**config.mk**
```make
export PLATFORM = asap7
export DESIGN_NAME = vend_fsm_param_flat
export DESIGN_NICKNAME = d
export VERILOG_FILES = /design/src/rtl/vend_fsm_param_if.sv /design/src/rtl/vend_fsm_param.sv /design/src/flat_wrapper.sv
export SDC_FILE = /design/constraint.sdc
export NUM_CORES = 1
export LEC_CHECK = 0
export BUFFER_PORTS_ARGS = -buffer_cell BUFx2_ASAP7_75t_R
export CAP_MARGIN = 20
export CORE_MARGIN = 0.5
export CORE_UTILIZATION = 62
export CORNER = BC
export CTS_CLUSTER_SIZE = 8
export DETAILED_ROUTE_END_ITERATION = 10
export GPL_ROUTABILITY_DRIVEN = 0
export PLACE_DENSITY = 0.87
export SETUP_SLACK_MARGIN = 10.0
export SLEW_MARGIN = 15
export SYNTH_ARGS = -nofsm -noshare
export SYNTH_HDL_FRONTEND = slang
export SYNTH_SLANG_ARGS = --single-unit
```
**constraint.sdc**
```tcl
# times in ps, capacitances in fF
create_clock -name clk -period 735 [get_ports clk]
set_input_delay 36.75 -clock clk [delete_from_list [all_inputs] [get_ports clk]]
set_output_delay 36.75 -clock clk [all_outputs]
set_load 10 [all_outputs]
```
**src/rtl/vend_fsm_param_if.sv**
```systemverilog
// Coin/dispense/change handshake bundle between the front end (master) and the vending FSM (slave).
// VEND_PRICE_PROG_EN adds the price-programming port pair.
interface vend_fsm_param_if #(
  parameter int CREDIT_W = 8
);
  logic                nickel;
  logic                dime;
  logic                quarter;
  logic                cancel;
  logic                vend_ack;
  logic                change_ack;
  logic                open;
  logic                change_valid;
  logic                coin_reject;
  logic [CREDIT_W-1:0] change_amt;
  logic [CREDIT_W-1:0] credit;
`ifdef VEND_PRICE_PROG_EN
  logic                price_wr;
  logic [CREDIT_W-1:0] price_in;
`endif

  modport master (
    output nickel, dime, quarter, cancel, vend_ack, change_ack,
`ifdef VEND_PRICE_PROG_EN
    output price_wr, price_in,
`endif
    input  open, change_valid, coin_reject, change_amt, credit
  );

  modport slave (
    input  nickel, dime, quarter, cancel, vend_ack, change_ack,
`ifdef VEND_PRICE_PROG_EN
    input  price_wr, price_in,
`endif
    output open, change_valid, coin_reject, change_amt, credit
  );
endinterface

```
**src/rtl/vend_fsm_param.sv**
```systemverilog
// Coin-accumulating vending FSM: holds open until vend_ack, change/refund until change_ack; all outputs registered.
// VEND_PRICE_PROG_EN adds a runtime price register writable only while idle with zero credit.
module vend_fsm_param #(
  parameter int PRICE       = 15,
  parameter int NICKEL_VAL  = 5,
  parameter int DIME_VAL    = 10,
  parameter int QUARTER_VAL = 25,
  parameter int CREDIT_W    = 8
) (
  input logic            clk,
  input logic            reset_n,
  vend_fsm_param_if.slave bus
);
  localparam int MAX_COIN = (QUARTER_VAL > DIME_VAL) ?
                            ((QUARTER_VAL > NICKEL_VAL) ? QUARTER_VAL : NICKEL_VAL) :
                            ((DIME_VAL > NICKEL_VAL) ? DIME_VAL : NICKEL_VAL);

  generate
    if (PRICE <= 0) begin : g_bad_price
      $error("vend_fsm_param: PRICE must be > 0");
    end
    if ((longint'(1) << CREDIT_W) <= longint'(PRICE - 1 + MAX_COIN)) begin : g_bad_width
      $error("vend_fsm_param: CREDIT_W too narrow for PRICE and coin values");
    end
  endgenerate

  typedef enum logic [1:0] {
    ACCUM    = 2'd0,
    DISPENSE = 2'd1,
    RETURN   = 2'd2
  } state_t;

  state_t              state;
  logic [CREDIT_W-1:0] credit_q;
  logic [CREDIT_W-1:0] change_amt_q;
  logic                open_q;
  logic                change_valid_q;
  logic                coin_reject_q;
  logic [CREDIT_W-1:0] price;

  logic                any_coin;
  logic                multi_coin;
  logic [CREDIT_W:0]   coin_val;
  logic [CREDIT_W:0]   sum;

  always_comb begin
    any_coin   = bus.nickel | bus.dime | bus.quarter;
    multi_coin = (bus.nickel & bus.dime) | (bus.nickel & bus.quarter) | (bus.dime & bus.quarter);
    coin_val   = '0;
    if (bus.nickel)       coin_val = (CREDIT_W+1)'(NICKEL_VAL);
    else if (bus.dime)    coin_val = (CREDIT_W+1)'(DIME_VAL);
    else if (bus.quarter) coin_val = (CREDIT_W+1)'(QUARTER_VAL);
    // One bit wider so a large programmed price cannot make the compare wrap.
    sum = {1'b0, credit_q} + coin_val;
  end

`ifdef VEND_PRICE_PROG_EN
  always_ff @(posedge clk or negedge reset_n) begin
    if (!reset_n) begin
      price <= CREDIT_W'(PRICE);
    end else if (bus.price_wr && (state == ACCUM) && (credit_q == '0) && (bus.price_in != '0)) begin
      price <= bus.price_in;
    end
  end
`else
  assign price = CREDIT_W'(PRICE);
`endif

  always_ff @(posedge clk or negedge reset_n) begin
    if (!reset_n) begin
      state          <= ACCUM;
      credit_q       <= '0;
      change_amt_q   <= '0;
      open_q         <= 1'b0;
      change_valid_q <= 1'b0;
      coin_reject_q  <= 1'b0;
    end else begin
      coin_reject_q <= 1'b0;
      case (state)
        ACCUM: begin
          if (bus.cancel) begin
            coin_reject_q <= any_coin;
            if (credit_q != '0) begin
              change_amt_q   <= credit_q;
              change_valid_q <= 1'b1;
              state          <= RETURN;
            end
          end else if (multi_coin) begin
            coin_reject_q <= 1'b1;
          end else if (any_coin) begin
            if (sum >= {1'b0, price}) begin
              credit_q <= CREDIT_W'(sum - {1'b0, price});
              open_q   <= 1'b1;
              state    <= DISPENSE;
            end else begin
              credit_q <= CREDIT_W'(sum);
            end
          end
        end
        DISPENSE: begin
          coin_reject_q <= any_coin;
          if (bus.vend_ack) begin
            open_q <= 1'b0;
            if (credit_q != '0) begin
              change_amt_q   <= credit_q;
              change_valid_q <= 1'b1;
              state          <= RETURN;
            end else begin
              state <= ACCUM;
            end
          end
        end
        RETURN: begin
          coin_reject_q <= any_coin;
          if (bus.change_ack) begin
            credit_q       <= '0;
            change_amt_q   <= '0;
            change_valid_q <= 1'b0;
            state          <= ACCUM;
          end
        end
        default: begin
          state          <= ACCUM;
          open_q         <= 1'b0;
          change_valid_q <= 1'b0;
        end
      endcase
    end
  end

  assign bus.open         = open_q;
  assign bus.change_valid = change_valid_q;
  assign bus.coin_reject  = coin_reject_q;
  assign bus.change_amt   = change_amt_q;
  assign bus.credit       = credit_q;
endmodule

```
**src/flat_wrapper.sv**
```systemverilog
// flat-port wrapper written by rule: the top's interface ports become plain ports
module vend_fsm_param_flat 
#(
  parameter int PRICE       = 15,
  parameter int NICKEL_VAL  = 5,
  parameter int DIME_VAL    = 10,
  parameter int QUARTER_VAL = 25,
  parameter int CREDIT_W    = 8
)
  (clk, reset_n, bus_nickel, bus_dime, bus_quarter, bus_cancel, bus_vend_ack, bus_change_ack, bus_open, bus_change_valid, bus_coin_reject, bus_change_amt, bus_credit);
  vend_fsm_param_if #(.CREDIT_W(CREDIT_W)) bus_i ();
  input logic clk;
  input logic reset_n;
  input wire logic [$bits(bus_i.nickel)-1:0] bus_nickel;
  input wire logic [$bits(bus_i.dime)-1:0] bus_dime;
  input wire logic [$bits(bus_i.quarter)-1:0] bus_quarter;
  input wire logic [$bits(bus_i.cancel)-1:0] bus_cancel;
  input wire logic [$bits(bus_i.vend_ack)-1:0] bus_vend_ack;
  input wire logic [$bits(bus_i.change_ack)-1:0] bus_change_ack;
  output wire logic [$bits(bus_i.open)-1:0] bus_open;
  output wire logic [$bits(bus_i.change_valid)-1:0] bus_change_valid;
  output wire logic [$bits(bus_i.coin_reject)-1:0] bus_coin_reject;
  output wire logic [$bits(bus_i.change_amt)-1:0] bus_change_amt;
  output wire logic [$bits(bus_i.credit)-1:0] bus_credit;
  assign bus_i.nickel = bus_nickel;
  assign bus_i.dime = bus_dime;
  assign bus_i.quarter = bus_quarter;
  assign bus_i.cancel = bus_cancel;
  assign bus_i.vend_ack = bus_vend_ack;
  assign bus_i.change_ack = bus_change_ack;
  assign bus_open = bus_i.open;
  assign bus_change_valid = bus_i.change_valid;
  assign bus_coin_reject = bus_i.coin_reject;
  assign bus_change_amt = bus_i.change_amt;
  assign bus_credit = bus_i.credit;
  vend_fsm_param #(.PRICE(PRICE), .NICKEL_VAL(NICKEL_VAL), .DIME_VAL(DIME_VAL), .QUARTER_VAL(QUARTER_VAL), .CREDIT_W(CREDIT_W)) u_core (.clk(clk), .reset_n(reset_n), .bus(bus_i));
endmodule
```
### Word level (Yosys, flattened, before mapping)

Cells that the tools add are included.

* input port bits: 8
* word-level logic and storage cells: 76
* output and inout bits: 19
* register bits: 21

* muxes and demuxes: 36
* bitwise operators: 8
* eq/ne operators: 13
* magnitude comparators: 1
* reductions and logical operators: 10
* add/sub/neg operators: 2

Operator list (number)
* $mux 8: 8
* $pmux 8 s3: 1
* $mux 9: 2
* $mux 2: 8
* $pmux 8 s2: 1
* $reduce_and 6->1: 2
* $mux 1: 11
* $ne 2x2->1 const B: 5
* $add 8x9->9: 1
* $ge 9x4->1 const B: 1
* $ne 3x2->1 const B: 3
* $reduce_bool 8->1: 1
* $sub 8x4->8 const B: 1
* $pmux 1 s3: 2
* $pmux 2 s3: 1
* $mux 5: 1
* $reduce_and 5->1: 1
* $ne 2x1->1 const B: 2
* $or 1x1->1: 4
* $reduce_and 4->1: 1
* $and 1x1->1: 3
* $ne 3x3->1 const B: 1
* $reduce_and 3->1: 1
* $reduce_bool 3->1: 1
* 7 further kinds: 7

### Depth between registers and ports, before layout

Gate-level depths: netlist of the first run.

* depth after elaboration: 10
* mapped depth: 13
* depth with buffers taken out: 12

### Worst setup path before layout of the first run

Ideal clock, no wire load.

* path type: register to register
* from: register u_core.credit_q[0], in the netlist u_core.bus.credit[0]
* to: register u_core.credit_q[0], in the netlist u_core.bus.credit[0]
* arrival: 318.4 ps
* clock period less this slack: 333.2 ps
* setup slack: 401.8 ps
* library setup time: 14.8 ps
* cell stages (with the launch flop): 11
* buffers on the path: 0
* cell sequence: DFFASRHQNx1 -> INVx1 -> AND2x2 -> FAx1 -> XNOR2x2 -> XNOR2x2 -> AND3x4 -> AOI21x1 -> NAND3x2 -> XOR2x2 -> AO22x2

* longest elaborated chain between the ends: 7

Ends and longest elaborated chain
* from (decl): RTL line vend_fsm_param.sv:34 `logic [CREDIT_W-1:0] credit_q;`
* from (signal assigned): RTL line vend_fsm_param.sv:92 `credit_q <= CREDIT_W'(sum - {1'b0, price});`
* from (signal assigned): RTL line vend_fsm_param.sv:96 `credit_q <= CREDIT_W'(sum);`
* $add 8x9->9 (*): RTL line vend_fsm_param.sv:54 `sum = {1'b0, credit_q} + coin_val;`
* $sub 8x4->8 / $ge 9x4->1 (equally long branches): RTL line vend_fsm_param.sv:92, vend_fsm_param.sv:91
* $mux 8 (*): RTL line vend_fsm_param.sv:91 `if (sum >= {1'b0, price}) begin`
* $mux 8 (*): RTL line vend_fsm_param.sv:90 `end else if (any_coin) begin`
* $mux 8 (*): RTL line vend_fsm_param.sv:88 `end else if (multi_coin) begin`
* $mux 8 (*): RTL line vend_fsm_param.sv:81 `if (bus.cancel) begin`
* $pmux 8 s2 (*): RTL line vend_fsm_param.sv:79 `case (state)`

Every way passes the cells marked *; elsewhere a longest branch is shown, timed or not. The select of a mux whose other input is x is not followed.
A chain may end at the register's enable or synchronous reset.

### Worst setup path in the final report of the first run

Ends and elaborated chain as after synthesis.

==> summary.txt, run 1 <==
Outcome
  – Outcome: finished clean

GRT
  – Vias in the first global route: 1567
  – Pin count of the biggest net entering global routing: 22
  – First-pass GRT wire length: 693 um
  – Congestion Overflow GR: 0
  – Overall Global Routing Usage: 0.110

Yosys
  – Mapped Area: 23.2 um^2
  – Ys Warns: 1
  – Netlist cell types: 45
  – Syn Area/Cell: 0.138 um^2
  – Seq/Total Area, Yosys: 0.343
  – Cell count after synthesis: 168
  – FF+latch count, synth: 21

Setup path
  – Nature of the critical path startpoint: register
  – Critical Path Fanout Max: 10
  – CP required: 760 ps
  – Worst Setup End Kind: register
  – CP Class: reg -> reg
  – CP arrival: 348 ps

Routing
  – Post-DR vias/cell: 6.55
  – Average wire per standard cell: 1.66 um
  – DR vias: 1644
  – Routed Antenna Nets: 0
  – Initial drt markers: 52
  – First-pass DRT Iterations: 4
  – Drt drc: 0
  – Total Routed Length: 416 um

CTS
  – Clock sinks: 21
  – Clk Latency, worst-skew pair: 35 ps
  – Reg clk slew, reported paths: 26 ps
  – # resized after CTS: 0
  – Number of H-tree levels: 1
  – CTS tree: done
  – Inserted Clock Buffers: 3
  – Root Driver: BUFx2
  – Bufs on Longest Clock Path: 2
  – Post-CTS setup buffer count: 0
  – # hold bufs at CTS: 0

Finish
  – Final instance area: 26.7 um^2
  – Layout area overhead: 14.9%
  – Utilization after layout: 0.743
  – # fillers: 169
  – Ratio of cells with drive above 1 in the final layout: 0.353
  – Diode count: 0
  – Nets: 217

Floorplan
  – Die height: 7.12 um
  – Core Box Area: 35.9 um^2
  – Die width: 7.12 um
  – Initial Utilization: 0.647
  – Die area: 50.7 um^2
  – Site Rows: 22
  – # IOs: 27

Timing
  – Period utilization: 0.440
  – Worst slew pin tran: 86.8 ps
  – Max_slew headroom: 0.729
  – Skew final: 3.07 ps
  – Final setup fails: 0
  – Period minus WS final: 323 ps
  – Hold slack final: 5.72 ps
  – Final hold violations: 0
  – RSZ-0062 raised after global routing: no
  – Max frequency: 3090 MHz
  – Setup TNS: 0 ps
  – Max-slew violation count: 0

Flow run
  – Max-cap violations: 0

Worst hold path
  – Worst hold path class: in -> async

Pwr
  – Peak supply drop: 3360 uV
  – Lkg Pwr: 13.7 nW
  – Pwr dens: 12500 nW/um^2

Place
  – I/O Buffers: 26
  – DP HPWL: 323 um
  – Dpl cell area: 26.2 um^2
## worst max-delay path, cell delays in order, from the launching register on
cell and delay, ps:
DFFASRHQNx1 63, INVx1 18, AND2x2 21, FAx1 27, XNOR2x2 31, XNOR2x2 22
AND3x4 23, AOI21x1 27, NAND3x2 31, XOR2x2 32, AO22x2 16
## layout make-up
cell class | count | area [um^2] | area share
multi-input cells | 105 | 12.7 | 0.477
tie cells | 21 | 0.919 | 0.0344
flip-flops and latches | 21 | 7.96 | 0.298
clock buffers | 4 | 0.452 | 0.0169
repair buffers | 26 | 1.90 | 0.0710
inverters | 30 | 1.44 | 0.0541
well taps | 44 | 1.28 | 0.0481
## power by group
group	switching [W]	internal, W	leakage, nW
Clock	0.0000134	0.0000148	0.359
Sequential	0.0000234	0.0000582	2.27
Combinational	0.000135	0.0000879	11.0
Total	0.000172	0.000161	13.7
## flip-flops by register name (all words and copies together), names as in the netlist
| name | count |
|---|---|
| u_core.bus.open | 1 |
| u_core.state | 2 |
| u_core.bus.change_valid | 1 |
| u_core.bus.change_amt | 8 |
| u_core.bus.credit | 8 |
| u_core.bus.coin_reject | 1 |
## final timing paths
check | startpoint | endpoint | slack (ps) | depth (start not counted)
max in group asynchronous | reset_n | u_core.bus.change_amt[1] | 713 | 1
min in group clk | bus_change_ack | u_core.state[1] | 17 | 3
min reg2reg | u_core.bus.change_amt[3] | u_core.bus.change_amt[3] | 39 | 1
max | u_core.bus.credit[0] | u_core.bus.credit[0] | 412 | 10
max reg2reg | u_core.bus.credit[0] | u_core.bus.credit[0] | 412 | 10
min | reset_n | u_core.bus.coin_reject | 6 | 1
## metrics by stage
stage / total power (W) / setup slack (ps) / cells
floorplan: 0.000280 / 402 / 188
global placement: 0.000301 / 413 / 247
detailed placement: 0.000304 / 405 / 247
CTS: 0.000332 / 414 / 251
global route: 0.000342 / 403 / 251
finish: 0.000333 / 412 / 251
## cell usage after synthesis, drive strengths merged
cell type	instances	area share
AND2	9	0.038
AND3	8	0.035
AND4	3	0.014
AND5	1	0.0050
AO21	14	0.053
AO22	3	0.018
AO221	2	0.014
AO32	4	0.020
AOI21	3	0.015
AOI211	1	0.0075
BUF	11	0.045
DFFASRHQN	21	0.34
FA	1	0.0088
INV	30	0.062
MAJ	2	0.011
NAND2	5	0.019
NAND3	5	0.040
NOR2	5	0.021
NOR3	1	0.0069
OA21	4	0.018
OA211	1	0.0050
OA222	1	0.0075
OA33	1	0.0063
OAI21	1	0.0050
OAI22	8	0.050
OR2	1	0.0075
OR3	6	0.023
OR4	1	0.0044
OR5	1	0.0050
TIEHI	1	0.0019
XNOR2	11	0.077
XOR2	2	0.014
## logic make-up (layout without fill, tap and decap cells)
family / after synthesis / in the layout / share of synthesized area
AO/OA/AOI/OAI: 43 / 43 / 0.219
XOR/XNOR: 13 / 13 / 0.0910
adder cells (fa/ha/maj): 3 / 3 / 0.0201
buffers and inverters: 41 / 60 / 0.107
flip-flops: 21 / 21 / 0.343
other: 1 / 21 / 0.00188
AND/OR/NAND/NOR: 46 / 46 / 0.218
## layout by cell type, fill, tap and decap left out, types with 2 or more instances in the layout
| cell type | synthesis | final |
|---|---|---|
| OA21x2 | 4 | 4 |
| AND4x1 | 2 | 2 |
| XNOR2x2 | 9 | 9 |
| XOR2x2 | 2 | 2 |
| INVx1 | 25 | 25 |
| NAND2x1 | 5 | 5 |
| OR3x1 | 6 | 6 |
| MAJx2 | 2 | 2 |
| NAND3x1 | 4 | 4 |
| BUFx2 | 7 | 29 |
| OAI22x1 | 8 | 8 |
| XNOR2x1 | 2 | 2 |
| INVx2 | 3 | 3 |
| NOR2x1 | 4 | 4 |
| AO22x1 | 2 | 2 |
| AO221x2 | 2 | 2 |
| AOI21x1 | 3 | 3 |
| AND2x2 | 8 | 8 |
| DFFASRHQNx1 | 21 | 21 |
| TIEHIx1 | 1 | 21 |
| AND3x1 | 7 | 7 |
| AO21x1 | 13 | 13 |
| AO32x1 | 4 | 4 |
## metal layers
metal,global-route usage,vias up,wire [um]
M1,-,623,-
M2,0.232,891,137
M3,0.245,113,230
M4,0.0211,17,36
M5,0.0350,0,11
M6,0,0,0
M7,0,-,0
Note: power is estimated with default switching activity, not from simulation.
==> inputs of run 2 (changes only) <==
- CORE_UTILIZATION: 62 -> 57
- PLACE_DENSITY: 0.87 -> 0.81
- clock period: 735 -> 310 ps (I/O delays scaled with it)
==> summary.txt, run 2 (synthesis results as in run 1) <==
Floorplan
  – Initial Utilization: 0.592
  – Die height: 7.38 um
  – Die area: 54.5 um^2
  – # IOs: 27
  – Site Rows: 23
  – Core Box Area: 39.2 um^2
  – Die width: 7.38 um

Finish
  – Nets: 226
  – Utilization after layout: 0.699
  – Commonest non-fill, non-tap cell in the layout: BUFx2
  – Diode count: 0
  – Ratio of cells with drive above 1 in the final layout: 0.384
  – Most frequent cells in the layout: 34 x BUFx2, 24 x INVx1, 21 x DFFASRHQNx1, 21 x TIEHIx1, 13 x AO21x1
  – Layout area overhead: 18.0%

Setup path
  – Nature of the critical path startpoint: register
  – CP max stage delay: 51 ps
  – Critical Path Fanout Max: 10
  – CP Buf/Inv Count: 1
  – CP required: 334 ps
  – CP arrival: 317 ps
  – Most used cell, CP: XNOR2x2
  – CP Class: reg -> reg
  – CP cell instances: INVx3 -> AND2x4 -> FAx1 -> XNOR2x2 -> XNOR2x2 -> AND3x4 -> AOI21x1 -> NAND3x2 -> XOR2x2 -> AO22x2
  – Worst Setup End Kind: register
  – Top cell family by delay on the critical path: XOR/XNOR gates
  – Slowest cell on crit path: DFFASRHQNx1

Timing
  – Period minus WS final: 293 ps
  – RSZ-0062 raised after global routing: yes
  – Max frequency: 3410 MHz
  – Max-slew violation count: 0
  – Setup TNS: 0 ps
  – Worst slew pin tran: 86.3 ps
  – Period utilization: 0.945
  – Max_slew headroom: 0.730
  – Final hold violations: 0
  – Final setup fails: 0
  – Skew final: 3.93 ps

Routing
  – Post-DR vias/cell: 6.48
  – Initial drt markers: 25
  – M3 WL post-DR: 230 um
  – Average wire per standard cell: 1.60 um
  – Drt drc: 0
  – Total Routed Length: 419 um
  – DR vias: 1697
  – Routed Antenna Nets: 0
  – M4 WL: 33 um
  – First-pass DRT Iterations: 3
  – WL M2: 144 um

GRT
  – Congestion Overflow GR: 0
  – Overall Global Routing Usage: 0.104
  – First-pass GRT wire length: 689 um
  – Vias in the first global route: 1621
  – Pin count of the biggest net entering global routing: 13

Pwr
  – Pwr dens: 28500 nW/um^2
  – Lkg Pwr: 14.1 nW
  – Peak supply drop: 8230 uV

Flow run
  – Max-cap violations: 0

CTS
  – CTS tree: done
  – Clock sinks: 21
  – Root Driver: BUFx2
  – Inserted Clock Buffers: 3
  – Clk Latency, worst-skew pair: 35 ps
  – Reg clk slew, reported paths: 25 ps
  – Number of H-tree levels: 1
  – # resized after CTS: 0
  – Bufs on Longest Clock Path: 2

Worst hold path
  – Worst hold path class: in -> async

Outcome
  – Outcome: finished clean

Place
  – DP HPWL: 330 um
  – I/O Buffers: 26
run 2: cell types whose count changed in the layout (fill, tap and decap cells not counted):
cell    previous run  this run
INVx1             25        24
INVx3              1         2
AND2x2             8         7
AND2x4             0         1
BUFx2             29        34
BUFx12             1         0
BUFx3              0         5
run 2: tightest hold or removal path, cell delays in order:
cell	delay [ps]
BUFx2	10
BUFx2	11
BUFx2	24
run 2: layer usage:
layer	track usage	part of all wire	up-vias
M1	-	-	639
M2	0.225	0.34	940
M3	0.233	0.55	98
M4	0.0250	0.079	20
M5	0.0197	0.024	0
M6	0	0	0
M7	0	0	-
run 2: path summary, 6_finish.rpt:
kind,depth (start not counted),endpoint,startpoint,slack (ps)
hold / removal,3,u_core.bus.credit[5],reset_n,4
setup / recovery,10,u_core.bus.credit[0],u_core.bus.credit[0],17
max in group asynchronous,4,u_core.state[0],reset_n,265
min in group clk,4,u_core.state[1],bus_change_ack,7
hold reg to reg,1,u_core.bus.change_amt[2],u_core.bus.change_amt[2],39
setup reg to reg,10,u_core.bus.credit[0],u_core.bus.credit[0],17
run 2: what timing repair did:
item,in CTS,in global routing
hold buffers,4,0
hold endpoints to repair,22,0
setup buffers,0,0
setup endpoints to repair,0,1
run 2: final cells by class:
| cell class | count | area, um^2 |
|---|---|---|
| timing repair buffer | 35 | 2.62 |
| tap | 46 | 1.34 |
| tie | 21 | 0.919 |
| inverter | 30 | 1.47 |
| fill | 206 | 11.8 |
| sequential | 21 | 7.96 |
| clock buffer | 4 | 0.292 |
| multi-input combinational | 105 | 12.8 |
run 2: through the flow:
stage                     power (W)  cells  setup WS, ps  hold WS [ps]  instance area (um^2)
final                      0.000780    262          17.1          3.98                  27.4
after global routing       0.000801    262          8.82          3.98                  27.4
after CTS                  0.000780    262          18.7          4.02                  27.4
after detailed placement   0.000732    254          16.1          25.9                  26.8
after global placement     0.000723    254          21.0          25.6                  26.8
after floorplan            0.000666    188        -0.684         -1.40                  24.2
run 2: power breakdown:
part	switching [W]	internal (W)
clock network	0.0000308	0.0000173
registers	0.0000494	0.000138
logic	0.000329	0.000216
total	0.000409	0.000372
